===== src/rtl/hazard_ctrl.sv =====
`default_nettype none
// ============================================================================
// hazard_ctrl : pipeline stall/flush/halt sequencer for the 5-stage MIPS core.
//               Define HAZARD_STATS_EN to build the stall/flush event counters.
// Rev 1.0
// ============================================================================
module hazard_ctrl #(
  parameter int unsigned LOAD_STALL_CYCLES = 1,
  parameter int unsigned DRAIN_CYCLES      = 2,
  parameter logic [31:0] HALT_CODE         = 32'd10
) (
  input  logic        clk,
  input  logic        rst_n,
  input  logic [4:0]  i_id_rs,
  input  logic [4:0]  i_id_rt,
  input  logic        i_id_use_rs,
  input  logic        i_id_use_rt,
  input  logic        i_ex_ld,
  input  logic [4:0]  i_ex_wreg,
  input  logic        i_ex_redirect,
  input  logic        i_ex_syscall,
  input  logic [31:0] i_ex_v0,
  input  logic        i_resume,
  output logic        o_pc_en,
  output logic        o_if_id_en,
  output logic        o_if_id_zero,
  output logic        o_id_ex_stall,
  output logic        o_id_ex_zero,
  output logic        o_halt,
  output logic [31:0] o_stall_cnt,
  output logic [31:0] o_flush_cnt
);

  typedef enum logic [1:0] {
    S_RUN     = 2'd0,
    S_LDSTALL = 2'd1,
    S_DRAIN   = 2'd2,
    S_HALT    = 2'd3
  } state_t;

  // The detection cycle already supplies the first bubble, hence the -2.
  localparam logic [2:0] c_LDS_INIT   = (LOAD_STALL_CYCLES > 1) ? 3'(LOAD_STALL_CYCLES - 2) : 3'd0;
  localparam logic [2:0] c_DRAIN_INIT = 3'(DRAIN_CYCLES - 1);
  localparam logic       c_MULTI_STALL = (LOAD_STALL_CYCLES > 1);

  state_t     r_state;
  logic [2:0] r_cnt;

  logic w_ldu;
  logic w_hlt;

  assign w_ldu = i_ex_ld && (i_ex_wreg != 5'd0) &&
                 ((i_id_use_rs && (i_id_rs == i_ex_wreg)) ||
                  (i_id_use_rt && (i_id_rt == i_ex_wreg)));
  assign w_hlt = i_ex_syscall && (i_ex_v0 == HALT_CODE);

  always_comb begin
    o_pc_en       = 1'b0;
    o_if_id_en    = 1'b0;
    o_if_id_zero  = 1'b0;
    o_id_ex_stall = 1'b0;
    o_id_ex_zero  = 1'b0;
    o_halt        = 1'b0;
    if (!rst_n) begin
      o_if_id_zero = 1'b1;
      o_id_ex_zero = 1'b1;
    end else begin
      case (r_state)
        S_RUN: begin
          if (w_hlt) begin
            o_id_ex_zero = 1'b1;
          end else if (i_ex_redirect) begin
            o_pc_en      = 1'b1;
            o_if_id_zero = 1'b1;
            o_id_ex_zero = 1'b1;
          end else if (w_ldu) begin
            o_id_ex_zero = 1'b1;
          end else begin
            o_pc_en       = 1'b1;
            o_if_id_en    = 1'b1;
            o_id_ex_stall = 1'b1;
          end
        end
        S_LDSTALL, S_DRAIN: o_id_ex_zero = 1'b1;
        S_HALT:             o_halt       = 1'b1;
        default:            o_id_ex_zero = 1'b1;
      endcase
    end
  end

  always_ff @(posedge clk or negedge rst_n) begin
    if (!rst_n) begin
      r_state <= S_RUN;
      r_cnt   <= 3'd0;
    end else begin
      case (r_state)
        S_RUN: begin
          if (w_hlt) begin
            r_state <= S_DRAIN;
            r_cnt   <= c_DRAIN_INIT;
          end else if (!i_ex_redirect && w_ldu && c_MULTI_STALL) begin
            r_state <= S_LDSTALL;
            r_cnt   <= c_LDS_INIT;
          end
        end
        S_LDSTALL: begin
          if (r_cnt == 3'd0) r_state <= S_RUN;
          else               r_cnt   <= r_cnt - 3'd1;
        end
        S_DRAIN: begin
          if (r_cnt == 3'd0) r_state <= S_HALT;
          else               r_cnt   <= r_cnt - 3'd1;
        end
        S_HALT: begin
          if (i_resume) r_state <= S_RUN;
        end
        default: r_state <= S_RUN;
      endcase
    end
  end

`ifdef HAZARD_STATS_EN
  logic        w_stall_evt;
  logic        w_flush_evt;
  logic [31:0] r_stall_cnt;
  logic [31:0] r_flush_cnt;

  assign w_stall_evt = (r_state == S_LDSTALL) ||
                       ((r_state == S_RUN) && !w_hlt && !i_ex_redirect && w_ldu);
  assign w_flush_evt = (r_state == S_RUN) && !w_hlt && i_ex_redirect;

  always_ff @(posedge clk or negedge rst_n) begin
    if (!rst_n) begin
      r_stall_cnt <= 32'd0;
      r_flush_cnt <= 32'd0;
    end else begin
      if (w_stall_evt && (r_stall_cnt != 32'hFFFF_FFFF)) r_stall_cnt <= r_stall_cnt + 32'd1;
      if (w_flush_evt && (r_flush_cnt != 32'hFFFF_FFFF)) r_flush_cnt <= r_flush_cnt + 32'd1;
    end
  end

  assign o_stall_cnt = r_stall_cnt;
  assign o_flush_cnt = r_flush_cnt;
`else
  assign o_stall_cnt = 32'd0;
  assign o_flush_cnt = 32'd0;
`endif

endmodule
`default_nettype wire


===== config.mk =====
export PLATFORM = asap7
export DESIGN_NAME = hazard_ctrl
export DESIGN_NICKNAME = d
export VERILOG_FILES = /design/src/rtl/hazard_ctrl.sv
export SDC_FILE = /design/constraint.sdc
export NUM_CORES = 1
export LEC_CHECK = 0
export BUFFER_PORTS_ARGS = -buffer_cell BUFx2_ASAP7_75t_R
export CAP_MARGIN = 30
export CORE_MARGIN = 2.5
export CORE_UTILIZATION = 38
export CORNER = TC
export DETAILED_ROUTE_END_ITERATION = 10
export PLACE_DENSITY = 0.92
export SLEW_MARGIN = 20
export SYNTH_ARGS = -nofsm -noshare
export SYNTH_HDL_FRONTEND = slang
export SYNTH_SLANG_ARGS = --single-unit

===== constraint.sdc =====
# times in ps, capacitances in fF
create_clock -name clk -period 450 [get_ports clk]
set_clock_uncertainty 15 [all_clocks]
set_input_delay 0 -clock clk [delete_from_list [all_inputs] [get_ports clk]]
set_output_delay 0 -clock clk [all_outputs]
set_load 2 [all_outputs]

==> flow_results.org, run 1 <==
** Run status
- Result of the run :: complete, no violations

** Cells and area
- Synthesis-to-finish area growth :: 34.1%
- Number of diodes :: 0
- Nets@finish :: 263
- The library cells used most frequently in the layout, excluding fill and tap cells, are 71 x BUFx2_ASAP7_75t_R, 64 x TIELOx1_ASAP7_75t_R, 11 x INVx1_ASAP7_75t_R.
- Leaving out fill and tap cells, the most frequent cell in the layout is BUFx2_ASAP7_75t_R.
- The post-route netlist has 44.4% of its cells at a drive strength greater than 1.

** Min path
- Worst min path class :: primary input to flip-flop
- Worst hold path endpoint :: r_state[1]
- Hold wc startpoint :: i_resume
- Worst hold path stage count :: 5

** Die
- Effective utilization at floorplan :: 41.9%
- Width of the die :: 10.9 µm
- Number of rows created at floorplan :: 20
- Die Ht :: 10.9 µm
- 125 I/O pins were placed.
- Total Die Area :: 118 µm²
- The floorplan step defined a core boundary enclosing 31.2 µm².

** CTS
- Hold repair after CTS inserted 7 buffers.
- Clock latency at the later pin of the worst-skew pair :: between 30 and 40 ps
- # clock sinks :: 5
- Once the clock tree was built, the resizer swapped 0 gates to a different size.
- CTS built an H-tree with a depth of 1.
- The number of clock buffers added by TritonCTS is 3.
- No sink is reached through more buffers than the 2 on the longest clock path.
- CTS placed an instance of BUFx2_ASAP7_75t_R at the clock tree root.
- Setup Buffers After CTS :: 0
- Clock-pin slew was measured on the worst setup and hold paths at about 12 ps.
- TritonCTS built the clock tree.

** Detailed routing
- After detailed routing, the average wire length per cell comes to 2.15 µm.
- Number of design rule violations left after detail routing :: 0
- Wire segments on M4 add up to 123 µm in the final route.
- Detail-routed via count per cell :: roughly 4.8
- For this run, the detailed router's first-pass iteration total came to 2.
- Wires add up to around 530 µm.
- After the first detailed-routing iteration, the DRC count stood at 8.
- M2 routed wirelength after detailed routing :: 121 µm
- Detailed routing placed a total of 159 µm of wire on M3.
- Via count of the routed design :: approximately 1200
- The detail route stage leaves a number of antenna-violating nets equal to 0.

** Timing
- Peak clock frequency supported by timing :: 3840 MHz
- Number of max-slew violations in the final report :: 0
- Number of failing setup endpoints in the final timing report :: 0
- Headroom to the max-slew limit came out at 77.8%.
- Share of the clock period used by the worst path after layout :: between 50 and 60%
- Setup repair after global routing left no endpoint under its margin.
- Slew @ Worst Pin :: 71.0 ps
- The number of hold violations in the final report is 0.
- Hold timing on the final database bottoms out at a slack of ~8.0 ps.
- Subtracting the final worst setup slack from the clock period gives 261 ps.
- Accumulated negative setup slack :: 0 ps

** Synth
- Each instance of the synthesized netlist takes up on average 0.0969 µm².
- For this run, the register share of the synthesized area comes to 14.5%.
- After synthesis the cells add up to approximately 13 µm².
- Post-Synthesis Cells :: 135
- Of all cell types, the one taking the most synthesized area is BUFx2_ASAP7_75t_R.
- After synthesis, the largest area contributor takes up a little under two fifths of total cell area.
- Count of state elements after synthesis :: 5
- Area contributors post-synth :: BUFx2_ASAP7_75t_R 37%, DFFASRHQNx1_ASAP7_75t_R 14%, XNOR2x2_ASAP7_75t_R 11%
- After synthesis, the netlist uses 26 different library cells.
- Synthesis Warnings :: 1

** GRT
- Overall Global Routing Usage :: 5.15%
- For this run the aggregate overflow at the end of global routing stands at 0.
- The first global-routing pass estimated 727 µm of wire.
- Vias in the first global route :: 1343
- Entering global routing, the biggest net connects 8 pins.

** Placed design
- Post-detail-place hpwl :: 515 µm
- Routability-driven placement finished with a final weighted congestion of 0.484.
- Input and output buffers added on the ports amount to 60.

** Power and ir drop
- Internal power :: 48.5 µW
- For this design the static power due to leakage is 0.0113 µW.
- Sequential group share of total power :: 23.2%
- Relative contribution of the clock network to total power :: 16.4%
- In this run the power density over the cells is 4990 nW/µm².
- In this run the power spent charging and discharging nets is roughly 39 µW.
- In this run switching power makes up 44.5% of total power.
- Logic pwr share :: around three fifths
- IR drop worst, VDD :: 0.00445 V

** Critical path
- Endpoint kind of the worst setup timing path :: output pin
- Required time at the worst-slack endpoint :: about 440 ps
- In this run the worst path has a maximum fanout of 4.
- Worst endpoint data arrival time :: 246 ps
- The number of cells on the worst reg-to-reg path is 4.
- The worst register-to-register path begins at r_state[1].
- Worst R2R End :: r_cnt[2]
- By startpoint and endpoint, the worst setup path is classified as primary input to output pin.
- Worst R2R Setup Slack :: 210 ps
- The worst setup path is launched from a primary input.

** Run
- Max-cap violations in this run came to 0.
[layout make-up]
class,count,area [µm²]
fillers,211,13.7
repair buffers,67,4.88
clock buffers,4,0.292
multi-input cells,51,5.80
inverters,11,0.481
tie cells,69,3.02
flip-flops and latches,5,1.90
well taps,40,1.17
[through the flow]
step / total power (µW) / instance area, µm² / util [%] / setup slack (ps) / instances
6_report: 87.4 / 17.5 / 56.2 / 189 / 247
5_1_grt: 91.6 / 17.5 / 56.2 / 185 / 247
3_3_place_gp: 69.2 / 16.7 / 53.6 / 191 / 236
3_5_place_dp: 69.7 / 16.7 / 53.6 / 190 / 236
4_1_cts: 86.7 / 17.5 / 56.2 / 189 / 247
2_1_floorplan: 64.7 / 16.0 / - / 218 / 202
[logic make-up (layout without fill, tap and decap cells)]
family,count (synthesis),in the layout,synth area share [%]
xor gates and xnor gates,10,10,12.3
buffers and inverters,77,82,40.5
other,2,69,0.669
DFF,5,5,14.5
AOI/OAI and AO/OA,12,12,10.6
and+or+nand+nor,29,29,21.5
[how the worst max path moves through the flow]
stage	startpoint	endpoint	slack, ps	depth (start not counted)
2_1_floorplan	i_ex_v0[9]	o_if_id_en	218	6
3_3_place_gp	i_ex_v0[9]	o_pc_en	191	7
3_5_place_dp	i_ex_v0[9]	o_pc_en	190	7
4_1_cts	i_ex_v0[9]	o_pc_en	189	7
5_1_grt	i_ex_v0[9]	o_pc_en	185	7
6_report	i_ex_v0[9]	o_pc_en	189	7
[cells in the mapped netlist]
library cell              n
XOR2x2_ASAP7_75t_R        1
BUFx2_ASAP7_75t_R        66
OR4x2_ASAP7_75t_R         1
AND4x1_ASAP7_75t_R        3
TIELOx1_ASAP7_75t_R       1
AND3x2_ASAP7_75t_R        1
INVx1_ASAP7_75t_R        11
AO21x1_ASAP7_75t_R        2
OAI22x1_ASAP7_75t_R       1
OA21x2_ASAP7_75t_R        1
NOR2x1_ASAP7_75t_R        4
OA211x2_ASAP7_75t_R       4
NAND2x1_ASAP7_75t_R       2
XNOR2x2_ASAP7_75t_R       9
OR5x1_ASAP7_75t_R         2
AO221x1_ASAP7_75t_R       1
OR3x1_ASAP7_75t_R         2
DFFASRHQNx1_ASAP7_75t_R   5
OR2x2_ASAP7_75t_R         1
OAI21x1_ASAP7_75t_R       1
AND5x1_ASAP7_75t_R        1
OR4x1_ASAP7_75t_R         7
AOI21x1_ASAP7_75t_R       2
AND2x2_ASAP7_75t_R        3
AND3x1_ASAP7_75t_R        2
TIEHIx1_ASAP7_75t_R       1
[worst max-delay path, stage by stage]
cell and delay [ps]:
BUFx2_ASAP7_75t_R 15, OR4x1_ASAP7_75t_R 37, OR5x1_ASAP7_75t_R 46, OR5x1_ASAP7_75t_R 58, AND3x2_ASAP7_75t_R 30, OA211x2_ASAP7_75t_R 35
BUFx2_ASAP7_75t_R 23
[state kept, by name (all words and copies together), names as in the netlist]
register,count
r_state,2
r_cnt,3
[power by group through the flow]
stage               combinational, µW  clock [µW]  sequential, µW
finish                           52.8        14.4            20.3
global route                     55.8        15.2            20.6
CTS                              52.0        14.6            20.2
detailed placement               49.4           0            20.3
global placement                 48.9           0            20.3
floorplan                        47.8           0            16.8
[per-layer routing]
| metal | vias up | part of all wire, % | GRT usage, % |
|---|---|---|---|
| M1 | 455 | - | - |
| M7 | - | 0 | 0 |
| M3 | 146 | 30 | 6.83 |
| M5 | 0 | 24 | 7.40 |
| M4 | 74 | 23 | 7.44 |
| M2 | 504 | 23 | 5.33 |
| M6 | 0 | 0 | 0 |
No activity file was read; power rests on OpenSTA's default activity.
==> run 2: changes to the inputs <==
ABC_AREA = 1   (was not set)
CORE_UTILIZATION = 41   (was 38)
PLACE_DENSITY = 0.87   (was 0.92)
clock period = 260 ps   (was 450 ps; I/O delays follow)
==> run 2 against run 1 <==
Compared with the run above:
- critical path depth is the same
- synthesized cell count rose by 39%
- first-iteration DRC count grew to 3.9 times the previous value
- global-route usage is 0.27 points lower
- combinational power grew to 2.6 times the previous value
- final cell count up 26%
- count of clock-buffer cells in the layout is the same
- routed wire length rose by 6.6%
- utilization is 1.7 points lower
- critical endpoint is now r_cnt[0]
- largest cell class unchanged
- highest routed layer unchanged
==> flow_results.org, run 2 <==
** Placed design
- Post-placement cell count :: 299 (+27%)
- Global placement routability congestion :: 0.502 (+3.8%)
- Cell Area, Placed :: 22.4 µm² (+34%)
- The detailed placer's ending HPWL was 549 µm (+6.6%).
- The total of buffers placed on input and output ports was 60 (unchanged).

** Synth
- The number of warnings reported in the yosys synthesis log is 1 (unchanged).
- Count of different cell masters after synthesis :: 24 (-7.7%)
- Synthesized cell area :: 18.4 µm² (+41%)
- The mean cell area of the mapped netlist was 0.0978 µm² (+0.95%).
- Area contributors post-synth :: BUFx2_ASAP7_75t_R 26%, NOR2x1_ASAP7_75t_R 18%, DFFASRHQNx1_ASAP7_75t_R 10%
- Commonest cells in the synthesized netlist :: 65 x BUFx2_ASAP7_75t_R, 38 x NOR2x1_ASAP7_75t_R, 13 x INVx1_ASAP7_75t_R, 11 x NAND2x1_ASAP7_75t_R, 8 x XOR2x2_ASAP7_75t_R
- The gate count of the mapped netlist is 188 (+39%).
- Cell type with the highest aggregate area in the netlist :: BUFx2_ASAP7_75t_R
- The async set-reset flop share out of synthesis was 100% (unchanged).
- The share of the synthesized area in the top cell type was 25.8% (-11 points).
- The sequential cell area fraction in the yosys report was 10.3% (-4.2 points).
- Cell with the most instances after synthesis :: BUFx2_ASAP7_75t_R
- Most instantiated flip-flop cell in the synthesis netlist :: DFFASRHQNx1_ASAP7_75t_R
- Count of state elements after synthesis :: 5 (unchanged)

** Detailed routing
- Number of design-rule violations left by the first detailed-router iteration :: 31 (+23)
- Detailed-router iteration count before antenna repair :: 3 (+1)
- M2 routed wirelength after detailed routing :: 133 µm (+9.9%)
- Wire length on M3 :: 196 µm (+23%)
- The detailed-route via count was 1445 (+23%).
- The number of remaining DRC errors was 0 (unchanged).
- The average routed wire per standard cell is 1.82 µm (-16%).
- WL M4 :: 112 µm (-8.9%)
- Post-route ant nets :: 0 (unchanged)
- Routed wire length :: 567 µm (+6.6%)
- The via-per-instance ratio is 4.63 (-3.0%).

** Die
- Number of rows created at floorplan :: 24 (+20%)
- Core area :: 43.0 µm² (+38%)
- Total Die Area :: 137 µm² (+16%)
- The effective utilization at floorplan was 42.7% (+0.80 points).
- The die outline height is 11.7 µm (+7.6%).
- The die outline width was 11.7 µm (+7.6%).
- Io pins :: 125 (unchanged)

** Cells and area
- The library cell used most frequently in the layout, excluding fill and tap cells, is BUFx2_ASAP7_75t_R.
- Synthesis-to-finish area growth :: 27.6%
- Largest register by flop count :: r_cnt
- Ratio of cells with drive above 1 in the final layout :: 39.4% (-5.1 points)
- The library cells used most frequently in the layout, excluding fill and tap cells, are 68 x BUFx2_ASAP7_75t_R, 64 x TIELOx1_ASAP7_75t_R, 38 x NOR2x1_ASAP7_75t_R.
- The final-stage net count came to 320 (+22%).
- Utilization after layout :: 54.5% (-1.7 points)
- Number of flip-flops in the largest register :: 3 (unchanged)
- The largest registers in the layout are r_cnt x3, r_state x2.
- The post-route standard cell area excluding fillers is 23.5 µm² (+34%).
- The number of antenna cells inserted came to 0 (unchanged).
- The final cell count without fillers was 312 (+26%).

** Timing
- Number of max-slew violations in the final report :: 0 (unchanged)
- The setup TNS after final layout came to 0 ps (unchanged).
- Setup repair after global routing left no endpoint under its margin.
- Static timing analysis puts the maximum clock frequency at 3970 MHz.
- The measured slew at the worst slew-check pin is 80.0 ps (+9.07 ps).
- The number of hold violations in the final report was 0 (unchanged).
- The final setup violation count came to 0 (unchanged).
- Minimum period implied by the final worst setup slack :: 252 ps
- Share of the clock period used by the worst path after layout :: 96.8%
- The headroom to the max-slew limit came to 75.0% (-2.8 points).

** Critical path
- The critical path in this run is classified as flip-flop to flip-flop.
- Worst R2R Setup Slack :: 8 ps (-202 ps)
- The data arrival time of the critical path came to 255 ps (+9 ps).
- Critical path startpoint category :: flip-flop
- Worst Path Max Fanout :: 5 (+1)
- In this run the critical register-to-register path is captured at r_cnt[0].
- The data required time at the worst endpoint is 263 ps (-172 ps).
- The number of cell instances on the worst register-to-register path came to 7 (+3).
- Worst R2R Start :: r_state[1]
- Endpoint kind of the worst setup timing path :: flip-flop

** GRT
- The via count of the first global-routing pass came to 1594 (+19%).
- Pin count of the biggest net entering global routing :: 7 (-1)
- Grt total ovfl :: 0 (unchanged)
- Overall Global Routing Usage :: 4.88% (-0.27 points)
- Global-route wire length before repair :: 811 µm (+12%)

** CTS
- The buffer levels on the longest clock path came to 2 (unchanged).
- TritonCTS built the clock tree.
- In this run the clock root is driven by a BUFx2_ASAP7_75t_R.
- Clock-pin slew of the registers on the worst-case setup and hold paths :: 12 ps (about the same)
- The CTS buffer count was 3 (unchanged).
- The source-to-sink clock delay at the later pin of the worst-skew pair is 36 ps (about the same).
- Number of H-tree branching levels :: 1 (unchanged)
- # clock sinks :: 5 (unchanged)
- The count of instances resized after the clock tree is built is 0 (unchanged).

** Power and ir drop
- P per Cell Area :: 7670 nW/µm² (+54%)
- The maximum resistive drop on vdd was 0.00204 V (-54%).
- The static power due to leakage came to 0.0166 µW (+47%).

** Run
- Number of violations of the max-capacitance limit :: 0 (unchanged)

** Min path
- Hold wc startpoint :: i_resume
- Worst hold path stage count :: 5 (unchanged)
- For hold timing, the worst endpoint is r_state[1].
- Worst min path class :: primary input to flip-flop

** Run status
- Result of the run :: complete, no violations
-- run 2: timing repair --
action,in CTS,in global routing
setup buffers,2,3
hold buffers,4,0
setup endpoints to repair,3,1
hold endpoints to repair,5,0
pin swaps,0,0
-- run 2: worst max-delay path, cell delays in order (launching register included) --
cell                     delay [ps]
DFFASRHQNx1_ASAP7_75t_R          64
BUFx3_ASAP7_75t_R                28
NOR2x2_ASAP7_75t_R               17
NOR2x1_ASAP7_75t_R               21
AO21x1_ASAP7_75t_R               36
INVx2_ASAP7_75t_R                20
NAND3x1_ASAP7_75t_R              17
NAND2x2_ASAP7_75t_R              14
-- run 2: logic make-up (layout without fill, tap and decap cells) --
group / Yosys count / count (layout) / synth area share, %
xor gates and xnor gates: 10 / 10 / 8.72
buffers and inverters: 79 / 88 / 29.2
DFF: 5 / 5 / 10.3
and+or+nand+nor: 76 / 76 / 41.6
other: 2 / 69 / 0.476
AOI/OAI and AO/OA: 16 / 16 / 9.75
-- run 2: worst max path at each step --
stage,startpoint,endpoint,slack [ps],cells past startpoint
2_1_floorplan,r_state[0],r_cnt[0],16,6
3_3_place_gp,r_state[1],r_cnt[1],20,6
3_5_place_dp,r_state[1],r_cnt[0],15,6
4_1_cts,r_state[0],o_pc_en,6,6
5_1_grt,r_state[1],o_if_id_en,2,5
6_report,r_state[1],r_cnt[0],8,7
-- run 2: cell type report --
type | count | area [µm²]
sequential | 5 | 1.90
multi-input combinational | 102 | 11.0
timing repair buffer | 70 | 5.19
inverter | 14 | 0.627
fill | 272 | 19.6
clock buffer | 4 | 0.292
tap | 48 | 1.40
tie | 69 | 3.02
-- run 2: metal layers --
layer | part of all wire, % | track usage (%)
M6 | 0 | 0
M5 | 22 | 6.33
M3 | 35 | 7.41
M4 | 20 | 5.12
M7 | 0 | 0
M2 | 23 | 6.19
-- run 2: metrics by stage --
stage	hold slack, ps	setup WS, ps	total power [µW]
CTS	0.870	6.05	170
finish	0.494	8.23	180
detailed placement	-13.7	14.7	141
floorplan	-36.2	16.2	125
global placement	-14.2	19.8	139
global route	2.76	2.03	189
-- run 2: power breakdown --
group          internal [µW]  switching, µW
sequential              17.3           1.49
combinational           57.4           78.7
clock                   15.4           9.73
==> run 3: changes to the inputs <==
clock period = 240 ps   (was 260 ps; I/O delays follow)
==> run 3 against run 2 <==
Compared with the run above:
- global-route usage is essentially flat
- sequential share of layout area fell by 0.16 points
- combinational power increased by 16%
- count of clock-buffer cells in the layout did not move
- routed wire length is 0.88% higher
- hold slack lost 0.27 ps
- utilization increased by 1.1 points
- die area did not move
- clock power is 7% higher
- total power rose by 14%
- non-clock buffer count is 5 higher
- sequential power rose by 9%
==> flow_results.org, run 3 (synthesis results as in run 2) <==
** CTS
- The buffer levels on the longest clock path was 2 (unchanged).
- # clock sinks :: 5 (unchanged)
- The clock slew at the register clock pins of the worst setup and hold paths is 12 ps (about the same).
- The cell sitting at the root of the clock tree is a BUFx2_ASAP7_75t_R.
- Clock latency at the later pin of the worst-skew pair :: 36 ps (about the same)
- The number of H-tree levels was 1 (unchanged).
- TritonCTS built the clock tree.
- Clock buffer count from CTS :: 3 (unchanged)

** Critical path
- The worst setup path is of the flip-flop to flip-flop kind.
- The slowest stage of the critical path is the DFFASRHQNx1_ASAP7_75t_R cell.
- Critical Path, Cell by Cell :: BUFx3 -> NOR2x2 -> NOR2x1 -> AO21x2 -> INVx3 -> NAND3x1 -> NAND2x2
- Top cell family by delay on the critical path :: flip-flops
- Largest incremental delay on the critical path :: 64 ps (about the same)
- Endpoint kind of the worst setup timing path :: flip-flop
- Worst Path Max Fanout :: 4 (-1)
- The data required time at the worst endpoint is 243 ps (-20 ps).
- The buffer and inverter count on the worst path came to 2 (unchanged).
- Critical path startpoint category :: flip-flop
- Worst endpoint data arrival time :: 238 ps (-17 ps)

** Timing
- The time the final worst path needs with I/O delays and setup is 235 ps (-16.5 ps).
- Rel. slew slack :: 87.6% (+13 points)
- The timing-limited maximum frequency came to 4250 MHz (+7.0%).
- Number of failing setup endpoints in the final timing report :: 0 (unchanged)
- The measured slew at the worst slew-check pin was 39.8 ps (-40.2 ps).
- Count of endpoints failing hold in the final timing report :: 0 (unchanged)
- The final critical-path share of the clock period was 98.0% (+1.2 points).
- Number of max-slew violations in the final report :: 0 (unchanged)
- The worst setup slack after layout was 4.74 ps (-3.50 ps).

** Cells and area
- The final cell count without fillers is 317 (+1.6%).
- The share of post-route cells with drive strength above 1 came to 41.3% (+1.9 points).
- Number of flip-flops in the largest register :: 3 (unchanged)
- The final design utilization is 55.6% (+1.1 points).
- In the layout the commonest cells are 68 x BUFx2_ASAP7_75t_R, 64 x TIELOx1_ASAP7_75t_R, 38 x NOR2x1_ASAP7_75t_R.
- Biggest regs :: r_cnt x3, r_state x2
- The final-stage net count was 325 (+1.6%).
- From synthesis to final layout, the design area changed by 30.2%.
- The number of antenna cells inserted came to 0 (unchanged).
- The multi-input combinational cell area is 11.1 µm² (+0.13%).
- The library cell used most frequently in the layout, excluding fill and tap cells, is BUFx2_ASAP7_75t_R.
- The area occupied by registers came to 1.90 µm² (unchanged).
- Ranked by flip-flop count, first place goes to r_cnt.
- Filler instances :: 258 (-5.1%)

** Die
- Width of the die :: 11.7 µm (unchanged)
- The number of ports placed on the die boundary came to 125 (unchanged).
- Core area :: 43.0 µm² (unchanged)
- Die Ht :: 11.7 µm (unchanged)
- The site row count came to 24 (unchanged).
- Total Die Area :: 137 µm² (unchanged)
- Effective utilization at floorplan :: 42.7% (unchanged)

** Power and ir drop
- Leakage Power :: 0.0178 µW (+7.0%)
- The maximum resistive drop on vdd was 0.00249 V (+22%).
- Post-layout power :: 205 µW (+14%)
- The power density relative to cell area was 8560 nW/µm² (+12%).

** Detailed routing
- Number of design rule violations left after detail routing :: 0 (unchanged)
- The initial detailed-routing violation count came to 11 (-65%).
- The average routed wire per standard cell came to 1.80 µm (-0.71%).
- Detailed-router iteration count before antenna repair :: 4 (+1)
- The detailed-route wire length came to 572 µm (+0.88%).
- Detail-routed via count per cell :: 4.64 (+0.13%)
- Post-route ant nets :: 0 (unchanged)
- Via count of the routed design :: 1470 (+1.7%)

** GRT
- Overall Global Routing Usage :: 4.92% (+0.045 points)
- The via count of the first global-routing pass is 1602 (+0.50%).
- Grt total ovfl :: 0 (unchanged)
- Global-route wire length before repair :: 827 µm (+2.0%)
- The largest net degree at the start of global routing came to 6 (-1).

** Placed design
- The number of placed instances with taps included is 302 (+1.0%).
- Worst slack after detailed placement :: -0.462 ps (-15.2 ps)
- Global placement routability congestion :: 0.502 (-0.12%)
- Post-detail-place hpwl :: 550 µm (+0.27%)
- The total of buffers placed on input and output ports came to 60 (unchanged).

** Run
- Number of violations of the max-capacitance limit :: 0 (unchanged)

** Run status
- Result of the run :: complete, no violations

** Min path
- Worst min path class :: primary input to async pin
-- run 3: final cells by class --
class | instances | area share (%)
Multi-Input combinational cell | 102 | 46.2
Sequential cell | 5 | 7.92
Tie cell | 69 | 12.6
Clock buffer | 4 | 1.22
Tap cell | 48 | 5.85
Inverter | 14 | 2.74
Timing Repair Buffer | 75 | 23.5
-- run 3: power breakdown --
group | internal [µW] | switching (µW) | total, µW
Clock | 16.7 | 10.2 | 26.9
Combinational | 69.2 | 88.5 | 158
Sequential | 18.8 | 1.74 | 20.5
-- run 3: layer usage --
metal,global-route usage [%],wire (µm),vias to the layer above
M5,5.29,103,0
M3,8.10,210,145
M2,6.39,142,645
M6,0,0,0
M4,5.26,116,75
M1,-,-,605
M7,0,0,-
-- run 3: path summary, 6_finish.rpt --
path	start	to	slack (ps)	cells past startpoint
min reg2reg	r_cnt[2]	r_cnt[2]	66	3
max in group asynchronous	rst_n	r_state[1]	191	4
max reg2reg	r_state[0]	r_cnt[2]	5	7
min	rst_n	r_cnt[0]	0.2	4
max	r_state[0]	r_cnt[2]	5	7
min in group clk	i_resume	r_state[1]	16	6
-- run 3: repair_timing --
action,in CTS,in global routing
pin swaps,0,2
gates cloned,0,0
resized for setup,0,2
endpoints found under the setup margin,7,5
setup buffers,5,2
hold buffers,4,0
endpoints found under the hold margin,6,0
-- run 3: tightest hold or removal path, stage by stage --
cell and delay [ps]:
BUFx2_ASAP7_75t_R 13, BUFx2_ASAP7_75t_R 15, BUFx2_ASAP7_75t_R 22, BUFx2_ASAP7_75t_R 28
-- run 3: stage by stage --
| step | setup TNS [ps] | hold slack (ps) | cell area (µm²) |
|---|---|---|---|
| finish | 0 | 0.227 | 23.9 |
| global route | -1.21 | 0.811 | 23.9 |
| CTS | 0 | 0.128 | 23.7 |
| detailed placement | -0.612 | -13.8 | 22.7 |
| global placement | 0 | -13.8 | 22.7 |
| floorplan | 0 | -36.2 | 21.3 |
